--- src/rtl/lpm_requester.sv ---
// rtl/lpm_requester.sv - host command/result bridge to a longest-prefix-match engine
// One command slot, an in-order key FIFO for outstanding lookups, and one result slot.
module lpm_requester #(
  parameter int WIDTH = 32,
  parameter int DEPTH = 4
) (
  input  logic                     CLK,
  input  logic                     nRST,
  input  logic                     cmd__ENA,
  input  logic                     cmd_op,
  input  logic [WIDTH-1:0]         cmd_addr,
  input  logic [WIDTH-1:0]         cmd_data,
  output logic                     cmd__RDY,
  output logic                     enter__ENA,
  output logic [WIDTH-1:0]         enter_data,
  input  logic                     enter__RDY,
  output logic                     write__ENA,
  output logic [WIDTH-1:0]         write_addr,
  output logic [WIDTH-1:0]         write_data,
  input  logic                     write__RDY,
  input  logic                     out__ENA,
  input  logic [WIDTH-1:0]         out_data,
  output logic                     out__RDY,
  output logic                     result__ENA,
  output logic [WIDTH-1:0]         result_key,
  output logic [WIDTH-1:0]         result_data,
  input  logic                     result__RDY,
  output logic [$clog2(DEPTH):0]   pending,
  output logic                     err
);

  localparam int AW = (DEPTH > 1) ? $clog2(DEPTH) : 1;
  localparam int PW = $clog2(DEPTH) + 1;
  localparam logic [PW-1:0] DEPTH_P = PW'(DEPTH);
  localparam logic [AW-1:0] LAST_P  = AW'(DEPTH - 1);

  logic             valid_q, valid_d;
  logic             op_q, op_d;
  logic [WIDTH-1:0] addr_q, addr_d;
  logic [WIDTH-1:0] data_q, data_d;
  logic [WIDTH-1:0] keys_q [DEPTH];
  logic [WIDTH-1:0] keys_d [DEPTH];
  logic [AW-1:0]    wptr_q, wptr_d;
  logic [AW-1:0]    rptr_q, rptr_d;
  logic [PW-1:0]    pend_q, pend_d;
  logic             rvalid_q, rvalid_d;
  logic [WIDTH-1:0] rkey_q, rkey_d;
  logic [WIDTH-1:0] rdata_q, rdata_d;
  logic             err_q, err_d;

  logic enter_fire, write_fire, out_ok, out_fire, res_fire;

  function automatic logic [AW-1:0] ptr_inc(input logic [AW-1:0] p);
    return (p == LAST_P) ? '0 : p + 1'b1;
  endfunction

  // Writes wait for every outstanding lookup to drain so reads never see a later write.
  assign enter_fire = valid_q & ~op_q & enter__RDY & (pend_q != DEPTH_P);
  assign write_fire = valid_q &  op_q & write__RDY & (pend_q == '0);
  assign out_ok     = ~rvalid_q & (pend_q != '0);
  assign out_fire   = out__ENA & out_ok;
  assign res_fire   = rvalid_q & result__RDY;

  assign cmd__RDY    = ~valid_q;
  assign enter__ENA  = enter_fire;
  assign enter_data  = data_q;
  assign write__ENA  = write_fire;
  assign write_addr  = addr_q;
  assign write_data  = data_q;
  assign out__RDY    = out_ok;
  assign result__ENA = res_fire;
  assign result_key  = rkey_q;
  assign result_data = rdata_q;
  assign pending     = pend_q;
  assign err         = err_q;

  always_comb begin
    valid_d  = valid_q;
    op_d     = op_q;
    addr_d   = addr_q;
    data_d   = data_q;
    keys_d   = keys_q;
    wptr_d   = wptr_q;
    rptr_d   = rptr_q;
    pend_d   = pend_q;
    rvalid_d = rvalid_q;
    rkey_d   = rkey_q;
    rdata_d  = rdata_q;
    err_d    = err_q;

    if (cmd__ENA && !valid_q) begin
      valid_d = 1'b1;
      op_d    = cmd_op;
      addr_d  = cmd_addr;
      data_d  = cmd_data;
    end else if (enter_fire || write_fire) begin
      valid_d = 1'b0;
    end

    if (enter_fire) begin
      keys_d[wptr_q] = data_q;
      wptr_d         = ptr_inc(wptr_q);
    end

    if (out_fire) begin
      rkey_d   = keys_q[rptr_q];
      rdata_d  = out_data;
      rvalid_d = 1'b1;
      rptr_d   = ptr_inc(rptr_q);
    end else if (res_fire) begin
      rvalid_d = 1'b0;
    end

    case ({enter_fire, out_fire})
      2'b10:   pend_d = pend_q + 1'b1;
      2'b01:   pend_d = pend_q - 1'b1;
      default: pend_d = pend_q;
    endcase

    if (out__ENA && !out_ok) err_d = 1'b1;
  end

  always_ff @(posedge CLK or posedge nRST) begin
    if (nRST) begin
      valid_q  <= 1'b0;
      op_q     <= 1'b0;
      addr_q   <= '0;
      data_q   <= '0;
      for (int i = 0; i < DEPTH; i++) keys_q[i] <= '0;
      wptr_q   <= '0;
      rptr_q   <= '0;
      pend_q   <= '0;
      rvalid_q <= 1'b0;
      rkey_q   <= '0;
      rdata_q  <= '0;
      err_q    <= 1'b0;
    end else begin
      valid_q  <= valid_d;
      op_q     <= op_d;
      addr_q   <= addr_d;
      data_q   <= data_d;
      keys_q   <= keys_d;
      wptr_q   <= wptr_d;
      rptr_q   <= rptr_d;
      pend_q   <= pend_d;
      rvalid_q <= rvalid_d;
      rkey_q   <= rkey_d;
      rdata_q  <= rdata_d;
      err_q    <= err_d;
    end
  end

endmodule

--- config.mk ---
export PLATFORM = ihp-sg13g2
export DESIGN_NAME = lpm_requester
export DESIGN_NICKNAME = d
export VERILOG_FILES = /design/src/rtl/lpm_requester.sv
export SDC_FILE = /design/constraint.sdc
export NUM_CORES = 1
export LEC_CHECK = 0
export ABC_AREA = 1
export BUFFER_PORTS_ARGS = -buffer_cell sg13g2_buf_4
export CAP_MARGIN = 20
export CORE_MARGIN = 20
export CORE_UTILIZATION = 49
export CTS_CLUSTER_SIZE = 7
export DETAILED_ROUTE_END_ITERATION = 7
export HOLD_SLACK_MARGIN = 0.15
export PLACE_DENSITY_LB_ADDON = 0.2
export SLEW_MARGIN = 20
export SYNTH_ARGS = -nofsm -noshare
export SYNTH_HDL_FRONTEND = slang
export SYNTH_SLANG_ARGS = --single-unit
export TNS_END_PERCENT = 50
--- constraint.sdc ---
create_clock -name CLK -period 4.7 [get_ports CLK]
set_input_delay 0.47 -clock CLK [delete_from_list [all_inputs] [get_ports CLK]]
set_output_delay 0.47 -clock CLK [all_outputs]
set_load 0.05 [all_outputs]
==> results of run 1 <==
-- final cells by class --
class                           count  area share (%)
Clock inverter                      1         0.02040
Clock buffer                       50           7.764
Timing Repair Buffer              406           18.44
Inverter                           77           1.625
Multi-Input combinational cell    617           23.14
Sequential cell                   267           49.01
-- through the flow --
step / setup slack, ps / power, W / cells / util (%)
4_1_cts: 2852 / 0.01069 / 1418 / 63.05
3_5_place_dp: 2675 / 0.008593 / 1367 / 58.14
3_3_place_gp: 2717 / 0.008527 / 1367 / 58.14
5_1_grt: 2719 / 0.01108 / 1418 / 63.05
6_report: 2888 / 0.01061 / 1418 / 63.05
2_1_floorplan: 1742 / 0.007385 / 1063 / -
-- cell families (layout without fill, tap and decap cells) --
| logic type | Yosys count | in the layout | synth area share [%] |
|---|---|---|---|
| AO/OA/AOI/OAI | 294 | 294 | 12.63 |
| XOR/XNOR | 5 | 5 | 0.3433 |
| buffers and inverters | 179 | 534 | 8.909 |
| flip-flops | 267 | 267 | 61.87 |
| multiplexers | 96 | 96 | 8.240 |
| AND/OR/NAND/NOR | 222 | 222 | 7.999 |
-- placed cells by master, fill, tap and decap left out, types with 41 or more instances in the layout --
cell        n
o21ai_1   228
mux2_1     96
nor2_1     69
buf_4     272
nand2_1   128
inv_1      74
a21oi_1    65
dfrbpq_1  267
buf_1     134
buf_16     41
-- per-layer routing --
metal	track usage (%)	vias up	part of all wire, %
Metal1	-	4428	-
Metal2	20.38	3715	53
Metal3	14.03	82	46
Metal4	0.1993	0	1.5
Metal5	0	-	0
-- registers in the layout (all words and copies together) (netlist names), 2 cells and up --
| register | count |
|---|---|
| enter_data | 32 |
| keys_q | 128 |
| pending | 3 |
| result_data | 32 |
| result_key | 32 |
| rptr_q | 2 |
| wptr_q | 2 |
| write_addr | 32 |
-- power groups by stage --
stage                     clock, W  combinational, W  sequential (W)
after floorplan                  0           0.00161         0.00577
after global placement           0           0.00354         0.00499
after detailed placement         0           0.00359         0.00500
after CTS                  0.00210           0.00360         0.00499
after global routing       0.00218           0.00383         0.00507
final                      0.00207           0.00356         0.00498
-- path summary, 6_finish.rpt --
path | startpoint | end | slack [ps] | cells past startpoint
max | pending[0] | result_data[18] | 2890 | 8
min | err | err | 280 | 1
max reg2reg | pending[0] | result_data[18] | 2890 | 8
min reg2reg | err | err | 280 | 1
max in group asynchronous | nRST | keys_q[117] | 3150 | 7
min in group asynchronous | nRST | keys_q[1] | 550 | 3
==> impl_metrics.py, run 1 <==
metrics = {
    "flow_run": {
        "maxCapViolCount": 0,
    },
    "synthesis": {
        "avgSynthCellArea_um2": 19.89,
        "ys_types": 22,
        "ys.warnings.count": 1,
        "synth_most_common_cell": "dfrbpq_1",
        "synth_top_area_share_pct": 61.87,
        "synth_ff_type": "dfrbpq_1",
        "syn_nets": 1167,
        "synth_area_mm2": 0.02114,
        "synthTopCellsByArea": "dfrbpq_1 62%, o21ai_1 9.8%, mux2_1 8.2%, nand2_1 4.4%, a21oi_1 2.8%",
        "synth_seq_area_share_pct": 61.87,
        "synth_common_cells": "267 x dfrbpq_1, 228 x o21ai_1, 128 x nand2_1, 96 x mux2_1, 74 x inv_1",
        "ys_ff_latch": 267,
        "syn_inst": 1063,
        "synth_top_area_cell": "dfrbpq_1",
    },
    "grt": {
        "grt_max_degree": 9,
        "grt-ovfl-total": 0,
        "grt_pass1_vias": 8904,
        "antenna_found_initial": 0,
        "track_usage_pct": 8.484,
        "grt_pass1_wl_mm": 61.50,
    },
    "clock_network": {
        "htree_num_levels": 3,
        "clk_path_buf_depth": 3,
        "cts_buffers": 48,
        "post-cts-setup-buffer-count": 0,
        "cts_root_buf": "buf_8",
        "cts_tree": "done",
        "cts_resized": 0,
        "clock_latency_ps": 300,
        "path_clk_slew_ps": 20,
        "cts_sinks": 267,
        "hold_buffers": 0,
    },
    "run_status": {
        "status": "finished clean",
    },
    "placed_design": {
        "routabilityCongestion": 0.5918,
        "dpl.hpwl_mm": 31.42,
        "port_buffers": 272,
        "placed_cell_area_mm2": 0.02461,
    },
    "route": {
        "drt_iter0_drc": 252,
        "drt-pass1-iter-count": 4,
        "route.detailed.drc": 0,
        "via_count": 8225,
        "wl_per_cell_um": 28.27,
        "wl_metal3_mm": 18.43,
        "wl_metal2_mm": 21.08,
        "finalWirelength_mm": 40.09,
        "vias_per_cell": 5.800,
        "detail-route-antenna-nets": 0,
        "wl_metal4_um": 585,
    },
    "floorplanning": {
        "ios": 273,
        "rows": 54,
        "taps": 0,
        "core_mm2": 0.04233,
        "die_area_mm2": 0.06136,
        "initial_core_util_pct": 49.94,
        "die_h_um": 247.7,
        "die_x_um": 247.7,
    },
    "layout": {
        "areaGrowthSynthToFinish_pct": 26.25,
        "antennaDiodeCount": 0,
        "seq_area_mm2": 0.01308,
        "drive_above_1_share_pct": 24.05,
        "finalNetCount": 1521,
        "multiInputGateArea_mm2": 0.006176,
        "final_area_mm2": 0.02669,
        "nFillCells": 2041,
    },
    "timing": {
        "setup_tns_ps": 0,
        "worstMarginPinSlew_ps": 372.1,
        "holdWs_ps": 284.8,
        "finClkSkew_ps": 8.818,
        "max_slew_margin_pct": 85.16,
        "fin_crit_ps": 1812,
        "rsz0062_at_grt": "no",
        "fin_crit_sh_pct": 38.55,
        "setup_viol": 0,
        "maxSlewViolCount": 0,
        "drv_fanout": 0,
        "fmax_ghz": 0.5519,
        "hold_viol_final": 0,
    },
    "pwr": {
        "clkPwrFrac_pct": 19.6,
        "combPwrFrac_pct": 33.5,
        "p_leak_nw": 1208,
        "powerDensity_mw_per_mm2": 397.4,
        "power_frac_seq_pct": 46.9,
        "switching_share_pct": 31.06,
        "p_int_w": 0.007312,
        "power.switching_w": 0.003294,
        "ir_worst_vdd_uv": 5561,
    },
    "worst_setup_path": {
        "endpoint_kind": "flop",
        "worst_ep_required_time_ps": 4880,
        "crit_chain": "nor2_2, nand2_2, nand3_1, buf_1, buf_1, buf_1, buf_1, mux2_1",
        "critPathSlowestCell": "buf_1",
        "critPathBufInv": 4,
        "worstSetupPathType": "flop to flop",
        "cpMostUsedCell": "buf_1",
        "path_max_fanout": 8,
        "critPathTopFamily": "buffers and inverters",
        "critPathArrivalTime_ps": 1990,
        "max_stage_delay_ps": 250,
        "start_kind": "flop",
    },
    "min_path": {
        "hp-class": "flop to flop",
    },
}
(Power assumes the default switching activity.)
==> inputs of run 2 (changes only) <==
==> constraint.sdc (replaced) <==
create_clock -name CLK -period 1.6 [get_ports CLK]
set_input_delay 0.16 -clock CLK [delete_from_list [all_inputs] [get_ports CLK]]
set_output_delay 0.16 -clock CLK [all_outputs]
set_load 0.05 [all_outputs]
==> impl_metrics.py, run 2 (synthesized netlist as in run 1, its figures left out) <==
metrics = {
    "run_status": {
        "status": "finished clean",
    },
    "route": {
        "route.detailed.drc": 0,
        "detail-route-antenna-nets": 0,
        "wl_per_cell_um": 29.34,
        "drt_iter0_drc": 325,
        "drt-pass1-iter-count": 4,
        "via_count": 9103,
        "finalWirelength_mm": 45.54,
        "vias_per_cell": 5.865,
    },
    "timing": {
        "finClkSkew_ps": 6.295,
        "max_slew_margin_pct": 84.50,
        "fin_crit_sh_pct": 83.09,
        "rsz0062_at_grt": "no",
        "setup_tns_ps": 0,
        "holdWs_ps": 172.1,
        "setup_viol": 0,
        "fmax_ghz": 0.7522,
        "hold_viol_final": 0,
        "drv_fanout": 0,
        "fin_crit_ps": 1330,
        "maxSlewViolCount": 0,
        "worstMarginPinSlew_ps": 388.8,
    },
    "grt": {
        "grt_pass1_wl_mm": 69.88,
        "antenna_found_initial": 0,
        "track_usage_pct": 9.668,
        "grt_max_degree": 9,
        "grt_pass1_vias": 9689,
        "grt-ovfl-total": 0,
    },
    "pwr": {
        "powerDensity_mw_per_mm2": 1106,
        "total_power_w": 0.03170,
        "p_leak_nw": 1131,
        "ir_worst_vdd_uv": 12390,
    },
    "clock_network": {
        "cts_buffers": 48,
        "path_clk_slew_ps": 20,
        "cts_root_buf": "buf_8",
        "clk_path_buf_depth": 3,
        "cts_tree": "done",
        "htree_num_levels": 3,
        "cts_sinks": 267,
        "clock_latency_ps": 300,
        "cts_resized": 0,
    },
    "floorplanning": {
        "rows": 54,
        "ios": 273,
        "core_mm2": 0.04233,
        "die_h_um": 247.7,
        "die_x_um": 247.7,
        "taps": 0,
        "initial_core_util_pct": 49.94,
        "die_area_mm2": 0.06136,
    },
    "worst_setup_path": {
        "path_max_fanout": 8,
        "worstSetupPathType": "flop to flop",
        "start_kind": "flop",
        "critPathArrivalTime_ps": 1500,
        "endpoint_kind": "flop",
        "worst_ep_required_time_ps": 1770,
    },
    "layout": {
        "final_area_mm2": 0.02866,
        "antennaDiodeCount": 0,
        "finalNetCount": 1655,
        "largest_register": "keys_q",
        "finish.utilization_pct": 67.70,
        "largest_reg_flops": 128,
        "final_common_cell": "buf_4",
        "areaGrowthSynthToFinish_pct": 35.56,
        "mostFrequentLayoutCells": "274 x buf_4, 267 x dfrbpq_1, 228 x o21ai_1",
        "drive_above_1_share_pct": 23.39,
    },
    "placed_design": {
        "port_buffers": 272,
        "placed_cell_area_mm2": 0.02496,
        "dpl.hpwl_mm": 32.98,
        "routabilityCongestion": 0.5935,
    },
    "min_path": {
        "hp-class": "input pin to flop",
    },
    "flow_run": {
        "maxCapViolCount": 0,
    },
}
==> run 2: path summary, 6_finish.rpt <==
| kind | start | to | slack, ps | depth (start not counted) |
|---|---|---|---|---|
| setup / recovery | rptr_q[1] | result_key[16] | 270 | 6 |
| max in group asynchronous | nRST | rptr_q[0] | 920 | 4 |
| hold / removal | write__RDY | valid_q | 170 | 4 |
| min in group asynchronous | nRST | keys_q[100] | 200 | 3 |
| setup reg to reg | rptr_q[1] | result_key[16] | 270 | 6 |
| hold reg to reg | keys_q[32] | keys_q[32] | 290 | 2 |
==> run 2: area by class of cell <==
type                    instances  area (µm²)
inverters                      77       437.3
clock inverters                 1       5.443
repair buffers                540        6886
fillers                      1876       13670
multi-input cells             617        6176
clock buffers                  50        2072
flip-flops and latches        267       13080
==> run 2: through the flow <==
stage | cells | worst slack (ps)
floorplan | 1063 | 61.63
global placement | 1402 | 280.5
detailed placement | 1402 | 267.1
CTS | 1552 | 261.6
global route | 1552 | 158.8
finish | 1552 | 270.5
==> run 2: power breakdown <==
group | switching [W] | total, W | internal [W]
sequential | 0.00128 | 0.0147 | 0.0134
combinational | 0.00674 | 0.0109 | 0.00416
clock | 0.00199 | 0.00611 | 0.00412
==> run 2: timing repair <==
| item | 4_1_cts | 5_1_grt |
|---|---|---|
| hold buffers | 99 | 0 |
| setup buffers | 0 | 0 |
| endpoints found under the hold margin | 100 | 0 |
==> run 2: worst max-delay path, stage by stage (launching register included) <==
cell,delay [ps]
dfrbpq_1,160
inv_1,140
buf_2,200
buf_1,200
o21ai_1,80
o21ai_1,220
mux2_1,200
==> run 2: per-layer routing <==
layer | vias to the layer above | share of wire (%) | wire (µm) | GRT usage (%)
Metal5 | - | 0 | 0 | 0
Metal4 | 0 | 1.5 | 672 | 0.2135
Metal3 | 120 | 44 | 19900 | 15.14
Metal2 | 4266 | 55 | 24970 | 24.33
Metal1 | 4717 | - | - | -
==> inputs of run 3 (changes only) <==
--- a/config.mk
+++ b/config.mk
@@ -9,7 +9,7 @@
 export BUFFER_PORTS_ARGS = -buffer_cell sg13g2_buf_4
 export CAP_MARGIN = 20
 export CORE_MARGIN = 20
-export CORE_UTILIZATION = 49
+export CORE_UTILIZATION = 50
 export CTS_CLUSTER_SIZE = 7
 export DETAILED_ROUTE_END_ITERATION = 7
 export HOLD_SLACK_MARGIN = 0.15
==> constraint.sdc (replaced) <==
create_clock -name CLK -period 1.25 [get_ports CLK]
set_input_delay 0.125 -clock CLK [delete_from_list [all_inputs] [get_ports CLK]]
set_output_delay 0.125 -clock CLK [all_outputs]
set_load 0.05 [all_outputs]
==> impl_metrics.py, run 3 (synthesized netlist as in run 1, its figures left out) <==
metrics = {
    "flow_run": {
        "maxCapViolCount": 0,
    },
    "placed_design": {
        "port_buffers": 272,
        "routabilityCongestion": 0.6193,
        "dpl.hpwl_mm": 32.76,
    },
    "timing": {
        "fin_crit_ps": 1198,
        "holdWs_ps": 196.2,
        "setup_viol": 0,
        "fin_crit_sh_pct": 95.83,
        "rsz0062_at_grt": "yes",
        "finClkSkew_ps": 10.19,
        "hold_viol_final": 0,
        "fmax_ghz": 0.8348,
        "worstMarginPinSlew_ps": 246.1,
        "max_slew_margin_pct": 90.19,
        "drv_fanout": 0,
        "maxSlewViolCount": 0,
    },
    "layout": {
        "largest_reg_flops": 128,
        "final_common_cell": "buf_4",
        "areaGrowthSynthToFinish_pct": 37.30,
        "mostFrequentLayoutCells": "284 x buf_4, 265 x dfrbpq_1, 228 x o21ai_1",
        "multiInputGateArea_mm2": 0.006180,
        "finalNetCount": 1662,
        "nFillCells": 1730,
        "drive_above_1_share_pct": 25.91,
        "antennaDiodeCount": 0,
        "largest_register": "keys_q",
        "seq_area_mm2": 0.01308,
    },
    "clock_network": {
        "cts_tree": "done",
        "path_clk_slew_ps": 30,
        "clk_path_buf_depth": 3,
        "clock_latency_ps": 310,
        "htree_num_levels": 3,
        "cts_buffers": 48,
        "cts_root_buf": "buf_8",
        "cts_sinks": 267,
    },
    "floorplanning": {
        "die_x_um": 245.6,
        "ios": 273,
        "die_h_um": 245.6,
        "rows": 53,
        "initial_core_util_pct": 51.36,
        "core_mm2": 0.04116,
        "taps": 0,
        "die_area_mm2": 0.06033,
    },
    "run_status": {
        "status": "finished clean",
    },
    "route": {
        "wl_metal3_mm": 19.96,
        "via_count": 9046,
        "drt-pass1-iter-count": 5,
        "vias_per_cell": 5.802,
        "detail-route-antenna-nets": 0,
        "route.detailed.drc": 0,
        "wl_metal2_mm": 24.68,
        "wl_per_cell_um": 28.97,
        "wl_metal4_um": 524,
        "drt_iter0_drc": 308,
        "finalWirelength_mm": 45.16,
    },
    "pwr": {
        "ir_worst_vdd_uv": 26080,
        "powerDensity_mw_per_mm2": 1407,
        "p_leak_nw": 1050,
        "total_power_w": 0.04084,
    },
    "worst_setup_path": {
        "worstSetupPathType": "flop to flop",
        "worst_ep_required_time_ps": 1430,
        "path_max_fanout": 8,
        "critPathArrivalTime_ps": 1380,
        "start_kind": "flop",
        "endpoint_kind": "flop",
    },
    "grt": {
        "track_usage_pct": 9.677,
        "grt_pass1_vias": 9564,
        "grt-ovfl-total": 0,
        "grt_max_degree": 9,
        "grt_pass1_wl_mm": 68.92,
        "antenna_found_initial": 0,
    },
    "min_path": {
        "hp-class": "input pin to flop",
    },
}
## run 3: changes by cell type in the layout (fill, tap and decap cells not counted)
cell / delta
inv_8: +1
nor2b_1: -1
buf_8: +8
buf_16: +1
dfrbpq_2: +2
buf_4: +10
inv_4: -1
buf_1: -34
buf_2: +19
nor2b_2: +1
dlygate4sd3_1: +3
dfrbpq_1: -2
## run 3: worst paths after layout
| kind | startpoint | end | slack (ps) | cells after the start |
|---|---|---|---|---|
| max | pending[0] | result_data[28] | 50 | 8 |
| min in group asynchronous | nRST | keys_q[41] | 530 | 4 |
| min reg2reg | keys_q[108] | keys_q[108] | 290 | 2 |
| min | enter__RDY | wptr_q[0] | 200 | 5 |
| max in group asynchronous | nRST | result_key[15] | 310 | 6 |
| max reg2reg | pending[0] | result_data[28] | 50 | 8 |
## run 3: what timing repair did
item | CTS | global route
setup buffers | 4 | 2
resized for setup | 2 | 9
hold endpoints to repair | 106 | 1
hold buffers | 101 | 1
pin swaps | 0 | 1
setup endpoints to repair | 8 | 48
## run 3: final cells by class
class	instances	share of cell area (%)
Clock inverter	1	0.01875
Sequential cell	267	45.08
Timing Repair Buffer	547	24.94
Clock buffer	50	7.139
Inverter	77	1.532
Multi-Input combinational cell	617	21.29
## run 3: power breakdown
part	total (W)	internal [W]	switching, W
sequential	0.0188	0.0172	0.00161
combinational	0.0142	0.00555	0.00864
clock	0.00787	0.00527	0.00259
total	0.0408	0.0280	0.0128
## run 3: per-layer routing
layer,GRT usage [%],vias to the layer above,share of wire (%)
Metal5,0,-,0
Metal4,0.04315,0,1.2
Metal3,15.16,105,44
Metal2,24.49,4219,55
Metal1,-,4722,-
## run 3: through the flow
stage / instances / worst slack [ps] / util, % / setup TNS [ps] / instance area [µm²]
floorplan: 1063 / 101.1 / - / 0 / 21150
global placement: 1400 / 92.86 / 61.20 / 0 / 25190
detailed placement: 1400 / -32.89 / 61.20 / -191.8 / 25190
CTS: 1556 / 6.393 / 70.37 / 0 / 28960
global route: 1559 / -16.15 / 70.52 / -86.69 / 29030
finish: 1559 / 52.16 / 70.52 / 0 / 29030
## run 3: critical path: stages, from the launching register on
cell and delay [ps]:
dfrbpq_2 210, nor2_2 90, nand2_2 90, nand3_1 70
buf_4 100, buf_1 70, buf_4 140, buf_2 120
mux2_1 180
